$ cat config.mk
export PLATFORM = asap7
export DESIGN_NAME = restoring_divider_16bits
export DESIGN_NICKNAME = d
export VERILOG_FILES = /design/src/rtl/restoring_divider_16bits.sv
export SDC_FILE = /design/constraint.sdc
export NUM_CORES = 1
export LEC_CHECK = 0
export ABC_CLOCK_PERIOD_IN_PS = 810
export BUFFER_PORTS_ARGS = -buffer_cell BUFx3_ASAP7_75t_R
export CAP_MARGIN = 20
export CORE_ASPECT_RATIO = 1.1
export CORE_MARGIN = 1
export CORE_UTILIZATION = 62
export CORNER = BC
export CTS_CLUSTER_DIAMETER = 10
export DETAILED_ROUTE_END_ITERATION = 8
export GPL_TIMING_DRIVEN = 1
export PLACE_DENSITY = 0.95
export SYNTH_ARGS = -nofsm -noshare
export SYNTH_HDL_FRONTEND = slang
export SYNTH_SLANG_ARGS = --single-unit
$ cat constraint.sdc
# times in ps, capacitances in fF
create_clock -name clk -period 810 [get_ports clk]
set_input_delay 0 -clock clk [delete_from_list [all_inputs] [get_ports clk]]
set_output_delay 0 -clock clk [all_outputs]
set_load 0.5 [all_outputs]
$ cat src/rtl/restoring_divider_16bits.sv
// 16-bit unsigned restoring divider: one quotient bit per cycle, 16 iterations.
// Divide-by-zero short-circuits straight to DONE with saturated quotient.
module restoring_divider_16bits (
    input  logic        clk,
    input  logic        rst_n,
    input  logic        start,
    input  logic [15:0] dividend,
    input  logic [15:0] divisor,
    output logic [15:0] quotient,
    output logic [15:0] remainder,
    output logic        busy,
    output logic        done,
    output logic        div_by_zero
);

    typedef enum logic [1:0] {StIdle, StRun, StDone} state_e;

    state_e      state_q, state_d;
    logic [15:0] q_q;
    logic [15:0] d_q;
    logic [16:0] r_q;
    logic [4:0]  cnt_q;
    logic [15:0] quot_q;
    logic [15:0] rem_q;
    logic        dbz_q;

    logic [16:0] r_shift;
    logic [16:0] t;
    logic [16:0] r_next;
    logic [15:0] q_next;
    logic        last_iter;
    logic        unused_r_msb;

    // R stays below D, so its top bit is never set between iterations.
    assign unused_r_msb = r_q[16];

    always_comb begin
        r_shift = {r_q[15:0], q_q[15]};
        t       = r_shift + ~{1'b0, d_q} + 17'd1;
        r_next  = r_shift;
        q_next  = {q_q[14:0], 1'b0};
        if (!t[16]) begin
            r_next = t;
            q_next = {q_q[14:0], 1'b1};
        end
    end

    assign last_iter = (cnt_q == 5'd15);

    always_comb begin
        state_d = state_q;
        case (state_q)
            StIdle: begin
                if (start) begin
                    state_d = (divisor != 16'd0) ? StRun : StDone;
                end
            end
            StRun: begin
                if (last_iter) begin
                    state_d = StDone;
                end
            end
            StDone:  state_d = StIdle;
            default: state_d = StIdle;
        endcase
    end

    always_ff @(posedge clk) begin
        if (!rst_n) begin
            state_q <= StIdle;
            q_q     <= 16'd0;
            d_q     <= 16'd0;
            r_q     <= 17'd0;
            cnt_q   <= 5'd0;
            quot_q  <= 16'd0;
            rem_q   <= 16'd0;
            dbz_q   <= 1'b0;
        end else begin
            state_q <= state_d;
            case (state_q)
                StIdle: begin
                    if (start) begin
                        q_q   <= dividend;
                        d_q   <= divisor;
                        r_q   <= 17'd0;
                        cnt_q <= 5'd0;
                        if (divisor == 16'd0) begin
                            quot_q <= 16'hFFFF;
                            rem_q  <= dividend;
                            dbz_q  <= 1'b1;
                        end
                    end
                end
                StRun: begin
                    q_q   <= q_next;
                    r_q   <= r_next;
                    cnt_q <= cnt_q + 5'd1;
                    if (last_iter) begin
                        quot_q <= q_next;
                        rem_q  <= r_next[15:0];
                        dbz_q  <= 1'b0;
                    end
                end
                default: ;
            endcase
        end
    end

    assign quotient    = quot_q;
    assign remainder   = rem_q;
    assign div_by_zero = dbz_q;
    assign busy        = (state_q == StRun);
    assign done        = (state_q == StDone);

endmodule

==> results.yml, run 1 <==
power:
  p_leak_nw: 55.9
  irDropWorstVdd_uv: 3830
  p_per_area_nw_per_um2: 6140
  power_mw: 0.555
route:
  wirelength_um: 1740
  wl_per_cell_um: 2.10
  drtPass1Iterations: 5
  dr_total_vias: 6319
  drt-initial-drc-count: 124
  postRouteAntennaNets: 0
  drc: 0
  via_per_inst: 7.61
clocking:
  clock_latency_ps: 50
  cts_tree: "done"
  numCtsBuffers: 9
  cts_setup_buffers: 0
  clk_path_buf_depth: 2
  path_clk_slew_ps: 22
  cts.sinks: 88
  htreeDepth: 3
  root_buffer: "BUFx4"
floorplan:
  boundaryPins: 70
  die_y_um: 13.6
  rows: 42
  dieArea_um2: 171
  initial_core_util_pct: 63.9
  core-area_um2: 119
  fp.dieW_um: 12.6
global_routing:
  grt.total_usage_pct: 12.3
  grt_pass1_wl_um: 2770
  grt_pass1_vias: 6006
  grt_max_degree: 65
  grt_overflow: 0
yosys:
  synth.area.top_cells: "DFFHQNx1 34%, OA211x2 10%, AO21x1 7.7%, INVx1 5.7%, AO221x1 4.6%"
  syn-cell-area_um2: 76.3
  syn_inst: 618
  synthArstFlopShare_pct: 0
  synth_flop_cell: "DFFHQNx1"
  synth_top_area_cell: "DFFHQNx1"
  synth_seq_cells: 88
  synth_comb_area_leader: "compound AO/OA/AOI/OAI gates"
  yosys.area.top_type_share_pct: 33.6
  synth_compound_area_share_pct: 33.3
  synth_common_cells: "99 x INVx1, 88 x DFFHQNx1, 67 x AO21x1"
  syn-num-nets: 654
  synth-xor-area-share_pct: 5.71
  synthAdderAreaFrac_pct: 1.13
  synth.most_common_cell: "INVx1"
  ys_warn_count: 1
  ys_types: 36
  yosysSeqAreaShare_pct: 33.6
  synthSimpleGateAreaFrac_pct: 16.8
  syn_avg_cell_area_um2: 0.123
timing:
  period_share_pct: 58.9
  layout_setup_ws_ps: 333
  max_freq_mhz: 2100
  worst_pin_slew_ps: 216
  hold_viol: 0
  min_period_ps: 477
  setup_tns_ps: 0
  skew_ps: 4.25
  slew_violations: 0
  rsz0062_at_grt: "false"
  setup_viol: 0
  slew_headroom_pct: 32.6
  holdWs_ps: 4.19
finish:
  nFillCells: 512
  antennaDiodeCount: 0
  stdcell_area_um2: 90.4
  post-route-util_pct: 75.7
  final-seq-area_um2: 25.7
  area_growth_pct: 18.6
  final_layout_size_suffix_gt1_share_pct: 41.8
  fin_nets: 777
  multi_input_area_um2: 43.4
  fin_cells: 830
worst_setup_path:
  cp-end-kind: "register"
  max_stage_delay_ps: 99
  start_kind: "register"
  worstSetupPathType: "register to register"
  crit_family: "buffers and inverters"
  ff2ff_setup_slack_ps: 333
  critPathRequiredTime_ps: 849
  path_cells: "INVx1 > NAND2x1 > INVx1 > AO221x1 > BUFx10 > AO21x1 > OR4x1 > NAND3x1"
  path_common_cell: "INVx1"
  cp_slowest_cell: "NAND2x1"
  worstPathMaxFanout: 38
  cp_num_buf_inv: 3
  worstPathArrival_ps: 516
placed_design:
  dpl.cell_count: 735
  placed_area_um2: 82.3
  pre_cts_ws_ps: 351
  port_buffers: 69
  place.gp.congestion: 0.589
  dp_hpwl_um: 1200
min_path:
  hp-class: "primary input to register"
job:
  max_cap_violations: 0
run_status:
  status: "finished, final reports clean"
## worst min-delay path: cells and delay by family
kind            cells  cell delay [ps]
compound gates      1               14
buf+inv             3               37
simple gates        2               15
## cells by family after synthesis
| family | Yosys count |
|---|---|
| AOI/OAI and AO/OA | 223 |
| buffers and inverters | 137 |
| and+or+nand+nor | 137 |
| DFF | 88 |
| xor gates and xnor gates | 27 |
| adders and majority gates | 6 |
## path summary, 6_finish.rpt
path,to,from,depth (start not counted)
min,remainder[0]$_SDFFE_PN0P_,dividend[0],6
max reg2reg,remainder[0]$_SDFFE_PN0P_,state_q[0]$_SDFFE_PN0P_,8
min reg2reg,div_by_zero$_SDFFE_PN0P_,div_by_zero$_SDFFE_PN0P_,1
max,remainder[0]$_SDFFE_PN0P_,state_q[0]$_SDFFE_PN0P_,8
## registers in the layout, summed over array words and instances, names as in the netlist
name and count:
cnt_q 5, d_q 16, div_by_zero 1, q_q 16
quotient 16, r_q 16, remainder 16, state_q 2
## area by class of cell
class | instances | area share [%]
Clock buffer | 11 | 1.63
Clock inverter | 5 | 1.03
Inverter | 99 | 4.79
Multi-Input combinational cell | 393 | 48.0
Sequential cell | 88 | 28.4
Tap cell | 84 | 2.71
Timing Repair Buffer | 150 | 13.5
## layout by cell type (no fill, tap or decap), types with 8 or more instances in the layout
cell | netlist | layout
AND3x1 | 22 | 22
BUFx2 | 35 | 79
AOI211x1 | 8 | 8
BUFx4 | 0 | 9
INVx1 | 99 | 99
AO221x1 | 24 | 24
OR3x1 | 20 | 20
OA21x2 | 21 | 21
BUFx3 | 1 | 69
DFFHQNx1 | 88 | 88
NAND2x1 | 35 | 35
OR4x1 | 14 | 14
XNOR2x2 | 17 | 17
AND2x2 | 24 | 24
AO22x1 | 14 | 14
OA211x2 | 66 | 66
AO21x1 | 67 | 67
XOR2x2 | 8 | 8
## what timing repair did
action,CTS,global route
endpoints found under the setup margin,0,0
endpoints found under the hold margin,45,0
hold buffers,79,0
resized for setup,0,0
## where the power goes
part	total [mW]	leakage [nW]	internal (mW)	switching [mW]
Clock	0.116	1.64	0.0513	0.0652
Combinational	0.231	40.0	0.121	0.110
Sequential	0.208	14.3	0.191	0.0171
## per-layer routing
layer / vias to the layer above / global-route usage, % / wire length [µm] / share of wire [%]
M6: 0 / 0 / 0 / 0
M5: 0 / 3.00 / 52 / 3.0
M3: 488 / 27.4 / 902 / 52
M1: 2440 / - / - / -
M2: 3331 / 26.0 / 590 / 34
M7: - / 0 / 0 / 0
M4: 60 / 3.06 / 195 / 11
(Power assumes the default switching activity.)
==> inputs of run 2 (changes only) <==
Settings changed: ABC_AREA from default to 1, ABC_CLOCK_PERIOD_IN_PS 810 to 472, CORE_UTILIZATION 62 to 59, PLACE_DENSITY 0.95 to 0.94.
Clock period 810 ps to 472 ps, I/O delays scaled along.
==> results.yml, run 2 <==
timing:
  slew_violations: 0
  rsz0062_at_grt: "false"
  max_freq_mhz: 2780
  setup_viol: 0
  min_period_ps: 359
  period_share_pct: 76.1
  layout_setup_ws_ps: 113
  hold_viol: 0
  slew_headroom_pct: 37.0
  skew_ps: 4.15
  worst_pin_slew_ps: 201
  setup_tns_ps: 0
yosys:
  syn_avg_cell_area_um2: 0.118
  synth_flop_cell: "DFFHQNx1"
  synth_seq_cells: 88
  syn_inst: 671
  ys_warn_count: 1
  synth_common_cells: "110 x INVx1, 90 x NOR2x1, 88 x DFFHQNx1"
  syn-cell-area_um2: 79.3
  yosysSeqAreaShare_pct: 32.4
  syn-num-nets: 707
  synth_top_area_cell: "DFFHQNx1"
  ys_types: 28
  synth.most_common_cell: "INVx1"
  synth.area.top_cells: "DFFHQNx1 32%, NOR2x1 9.9%, AOI21x1 8.1%, OA21x2 7.6%, AO21x1 6.2%"
  synthArstFlopShare_pct: 0
  yosys.area.top_type_share_pct: 32.4
worst_setup_path:
  worst-r2r-cell-count: 10
  cp-end-kind: "register"
  max_stage_delay_ps: 54
  cp_slowest_cell: "INVx1"
  start_kind: "register"
  reg2reg_from: "state_q[1]$_SDFFE_PN0P_"
  critPathRequiredTime_ps: 512
  path_cells: "INVx1 > NOR2x1 > INVx1 > NOR2x1 > NOR2x1 > AND2x2 > INVx1 > BUFx3 > AO21x1 > AOI21x1"
  ff2ff_setup_slack_ps: 113
  worstPathMaxFanout: 17
  worstSetupPathType: "register to register"
  r2r-end: "remainder[9]$_SDFFE_PN0P_"
  worstPathArrival_ps: 399
clocking:
  clk_path_buf_depth: 2
  cts_tree: "done"
  cts.sinks: 88
  numCtsBuffers: 9
  ctsResizeCount: 0
  root_buffer: "BUFx4"
  cts_setup_buffers: 0
  clock_latency_ps: 50
  htreeDepth: 3
  path_clk_slew_ps: 21
route:
  route.m3.wl_um: 878
  postRouteAntennaNets: 0
  drtPass1Iterations: 4
  via_per_inst: 6.63
  dr_total_vias: 6010
  wl_m2_um: 549
  drc: 0
  wirelength_um: 1640
  wl_per_cell_um: 1.81
  wl_m4_um: 154
  drt-initial-drc-count: 126
placed_design:
  dp_hpwl_um: 1200
  port_buffers: 69
  pre_cts_ws_ps: 119
  place.gp.congestion: 0.536
power:
  irDropWorstVdd_uv: 7740
  p_per_area_nw_per_um2: 15900
  p_leak_nw: 58.9
global_routing:
  grt_overflow: 0
  grt_max_degree: 54
  grt_pass1_vias: 5790
  grt_pass1_wl_um: 2670
  grt.total_usage_pct: 11.3
finish:
  most-common-layout-cells: "110 x INVx1, 90 x NOR2x1, 90 x BUFx2, 88 x DFFHQNx1, 74 x BUFx3"
  layout_commonest_cell: "INVx1"
  final_layout_size_suffix_gt1_share_pct: 40.0
  area_growth_pct: 19.1
  fin_nets: 850
  antennaDiodeCount: 0
run_status:
  status: "finished, final reports clean"
floorplan:
  fp.dieW_um: 13.1
  rows: 44
  die_y_um: 14.2
  boundaryPins: 70
  dieArea_um2: 185
  core-area_um2: 131
  initial_core_util_pct: 60.6
min_path:
  min_to: "remainder[10]$_SDFFE_PN0P_"
  min_path_cells: 6
  hp-class: "primary input to register"
  hold_start: "dividend[10]"
job:
  max_cap_violations: 0
-- run 2: cell count changes after synthesis, sizes merged, moves of 13 or more --
cell	previous run	this run
NOR2	7	111
OA211	66	9
AOI21	5	55
OA21	21	59
AO221	24	0
OR3	20	0
INV	99	115
NAND2	35	50
AND3	22	8
AO22	14	0
XOR2	8	21
-- run 2: critical path: cells and delay by family (launching register included) --
kind            cells  cell delay, ps
buf+inv             4             166
simple gates        4              94
flops               1              49
compound gates      2              34
-- run 2: worst max-delay path by stage --
stage	from	end	slack (ps)
after floorplan	q_q[15]$_SDFFE_PN0P_	remainder[8]$_SDFFE_PN0P_	205
after global placement	state_q[1]$_SDFFE_PN0P_	remainder[9]$_SDFFE_PN0P_	131
after detailed placement	state_q[1]$_SDFFE_PN0P_	remainder[9]$_SDFFE_PN0P_	119
after CTS	state_q[1]$_SDFFE_PN0P_	remainder[9]$_SDFFE_PN0P_	120
after global routing	state_q[1]$_SDFFE_PN0P_	remainder[9]$_SDFFE_PN0P_	101
final	state_q[1]$_SDFFE_PN0P_	remainder[9]$_SDFFE_PN0P_	113
-- run 2: layout make-up --
cell class / instances / area, µm²
multi-input combinational: 438 / 46.0
clock inverter: 2 / 0.394
sequential: 88 / 25.7
timing repair buffer: 162 / 12.9
fill: 559 / 36.4
clock buffer: 14 / 1.85
inverter: 115 / 5.10
tap: 88 / 2.57
-- run 2: through the flow --
stage	utilization (%)	hold WS (ps)	area [µm²]	total power [mW]	std cells
after floorplan	-	16.6	79.3	1.19	671
after detailed placement	65.6	28.9	85.8	1.28	803
after global routing	72.2	0.205	94.4	1.54	907
after global placement	65.6	28.4	85.8	1.26	803
final	72.2	1.39	94.4	1.50	907
after CTS	72.1	0.235	94.3	1.49	905
-- run 2: metal layers --
metal	vias up	share of wire (%)	global-route usage, %
M7	-	0	0
M6	0	0	0
M5	0	3.7	3.80
M4	59	9.4	2.64
M3	387	53	24.8
M2	3171	33	23.2
M1	2393	-	-
-- run 2: kinds of logic after synthesis --
logic type | after synthesis | share of synthesized area [%]
AO/OA/AOI/OAI | 202 | 26.9
buffers and inverters | 145 | 9.62
AND/OR/NAND/NOR | 204 | 24.5
adder cells (fa/ha/maj) | 3 | 0.589
XOR/XNOR | 29 | 5.96
flip-flops | 88 | 32.4
-- run 2: what timing repair did --
item                                    4_1_cts  5_1_grt
hold endpoints to repair                     51        2
endpoints found under the setup margin        0        0
hold buffers                                 86        2
-- run 2: power breakdown --
group	internal, mW	switching, mW	leakage (nW)
Combinational	0.385	0.497	42.9
Sequential	0.367	0.0471	14.3
Clock	0.101	0.102	1.69
==> inputs of run 3 (changes only) <==
Settings changed: ABC_CLOCK_PERIOD_IN_PS 472 to 310, CORE_UTILIZATION 59 to 54, PLACE_DENSITY 0.94 to 0.91.
Clock period 472 ps to 310 ps, I/O delays scaled along.
==> results.yml, run 3 (synthesis results as in run 2) <==
run_status:
  status: "finished, final reports clean"
timing:
  slew_headroom_pct: 48.7
  period_share_pct: 90.6
  min_period_ps: 281
  slew_violations: 0
  layout_setup_ws_ps: 29.3
  skew_ps: 4.37
  setup_tns_ps: 0
  rsz0062_at_grt: "false"
  setup_viol: 0
  worst_pin_slew_ps: 164
  max_freq_mhz: 3560
  hold_viol: 0
power:
  irDropWorstVdd_uv: 6670
  p_per_area_nw_per_um2: 23700
  p_leak_nw: 59.1
  power_mw: 2.24
global_routing:
  grt.total_usage_pct: 10.2
  grt_pass1_wl_um: 2630
  grt_max_degree: 54
  grt_pass1_vias: 5717
  grt_overflow: 0
clocking:
  numCtsBuffers: 9
  cts_tree: "done"
  clock_latency_ps: 50
  path_clk_slew_ps: 20
  root_buffer: "BUFx4"
  ctsResizeCount: 0
  cts.sinks: 88
  clk_path_buf_depth: 2
  htreeDepth: 3
finish:
  post-route-util_pct: 66.3
  area_growth_pct: 19.4
  nFillCells: 674
  fin_nets: 854
  most-common-layout-cells: "110 x INVx1, 90 x NOR2x1, 88 x DFFHQNx1, 88 x BUFx2, 77 x BUFx3"
  final_layout_size_suffix_gt1_share_pct: 40.3
  stdcell_area_um2: 94.7
  antennaDiodeCount: 0
  layout_commonest_cell: "INVx1"
worst_setup_path:
  critPathRequiredTime_ps: 350
  cp-end-kind: "register"
  start_kind: "register"
  worstSetupPathType: "register to register"
  worstPathMaxFanout: 32
  worstPathArrival_ps: 321
floorplan:
  initial_core_util_pct: 55.5
  core-area_um2: 143
  boundaryPins: 70
  rows: 46
  dieArea_um2: 199
  die_y_um: 14.7
  fp.dieW_um: 13.6
route:
  wl_m2_um: 619
  drc: 0
  postRouteAntennaNets: 0
  wl_m4_um: 130
  wl_per_cell_um: 1.73
  dr_total_vias: 5917
  wirelength_um: 1590
  via_per_inst: 6.47
  drt-initial-drc-count: 102
  drtPass1Iterations: 2
  route.m3.wl_um: 809
min_path:
  hp-class: "primary input to register"
job:
  max_cap_violations: 0
placed_design:
  pre_cts_ws_ps: 36.0
  place.gp.congestion: 0.577
  placed_area_um2: 86.3
  port_buffers: 69
  dp_hpwl_um: 1190
run 3: cell count changes in the layout (fill, tap and decap cells not counted), sizes merged:
| cell | change |
|---|---|
| INV | +3 |
| BUF | +1 |
run 3: worst paths after layout:
kind                             start                          to  slack, ps  cells after the start
max              cnt_q[1]$_SDFFE_PN0P_  remainder[11]$_SDFFE_PN0P_         29                     10
min                        dividend[9]   remainder[9]$_SDFFE_PN0P_          2                      6
max reg2reg      cnt_q[1]$_SDFFE_PN0P_  remainder[11]$_SDFFE_PN0P_         29                     10
min reg2reg  quotient[15]$_SDFFE_PN0P_   quotient[15]$_SDFFE_PN0P_         46                      2
run 3: report_power, final:
part | leakage [nW] | total, mW | internal (mW) | switching [mW]
registers | 14.3 | 0.632 | 0.558 | 0.0731
logic | 43.4 | 1.34 | 0.590 | 0.752
clock network | 1.34 | 0.271 | 0.111 | 0.160
total | 59.1 | 2.24 | 1.26 | 0.985
run 3: critical path, stage by stage, from the launching register on:
cell      delay [ps]
DFFHQNx1          47
NOR2x1            17
AND2x2            21
AND3x1            24
NOR2x1            13
NOR2x1            16
AND2x2            32
INVx1             10
BUFx3             31
AO21x1            30
AOI21x1           10
run 3: timing repair:
item / 4_1_cts / 5_1_grt
hold endpoints to repair: 50 / 0
hold buffers: 88 / 0
setup buffers: 0 / 0
run 3: through the flow:
step	instances	hold slack, ps
4_1_cts	915	0.833
3_3_place_gp	811	28.5
3_5_place_dp	811	28.7
6_report	915	2.43
2_1_floorplan	671	16.6
5_1_grt	915	0.640
run 3: area by class of cell:
| class | instances | area, µm² | share of cell area, % |
|---|---|---|---|
| multi-input cells | 438 | 46.0 | 48.6 |
| flip-flops and latches | 88 | 25.7 | 27.1 |
| repair buffers | 166 | 13.3 | 14.0 |
| inverters | 115 | 5.10 | 5.39 |
| well taps | 92 | 2.68 | 2.83 |
| clock buffers | 11 | 1.27 | 1.34 |
| clock inverters | 5 | 0.671 | 0.708 |
run 3: metal layers:
layer | vias to the layer above | share of wire [%] | track usage (%)
M4 | 30 | 8.2 | 2.40
M1 | 2403 | - | -
M7 | - | 0 | 0
M5 | 0 | 1.8 | 2.31
M3 | 320 | 51 | 21.3
M2 | 3164 | 39 | 23.4
M6 | 0 | 0 | 0
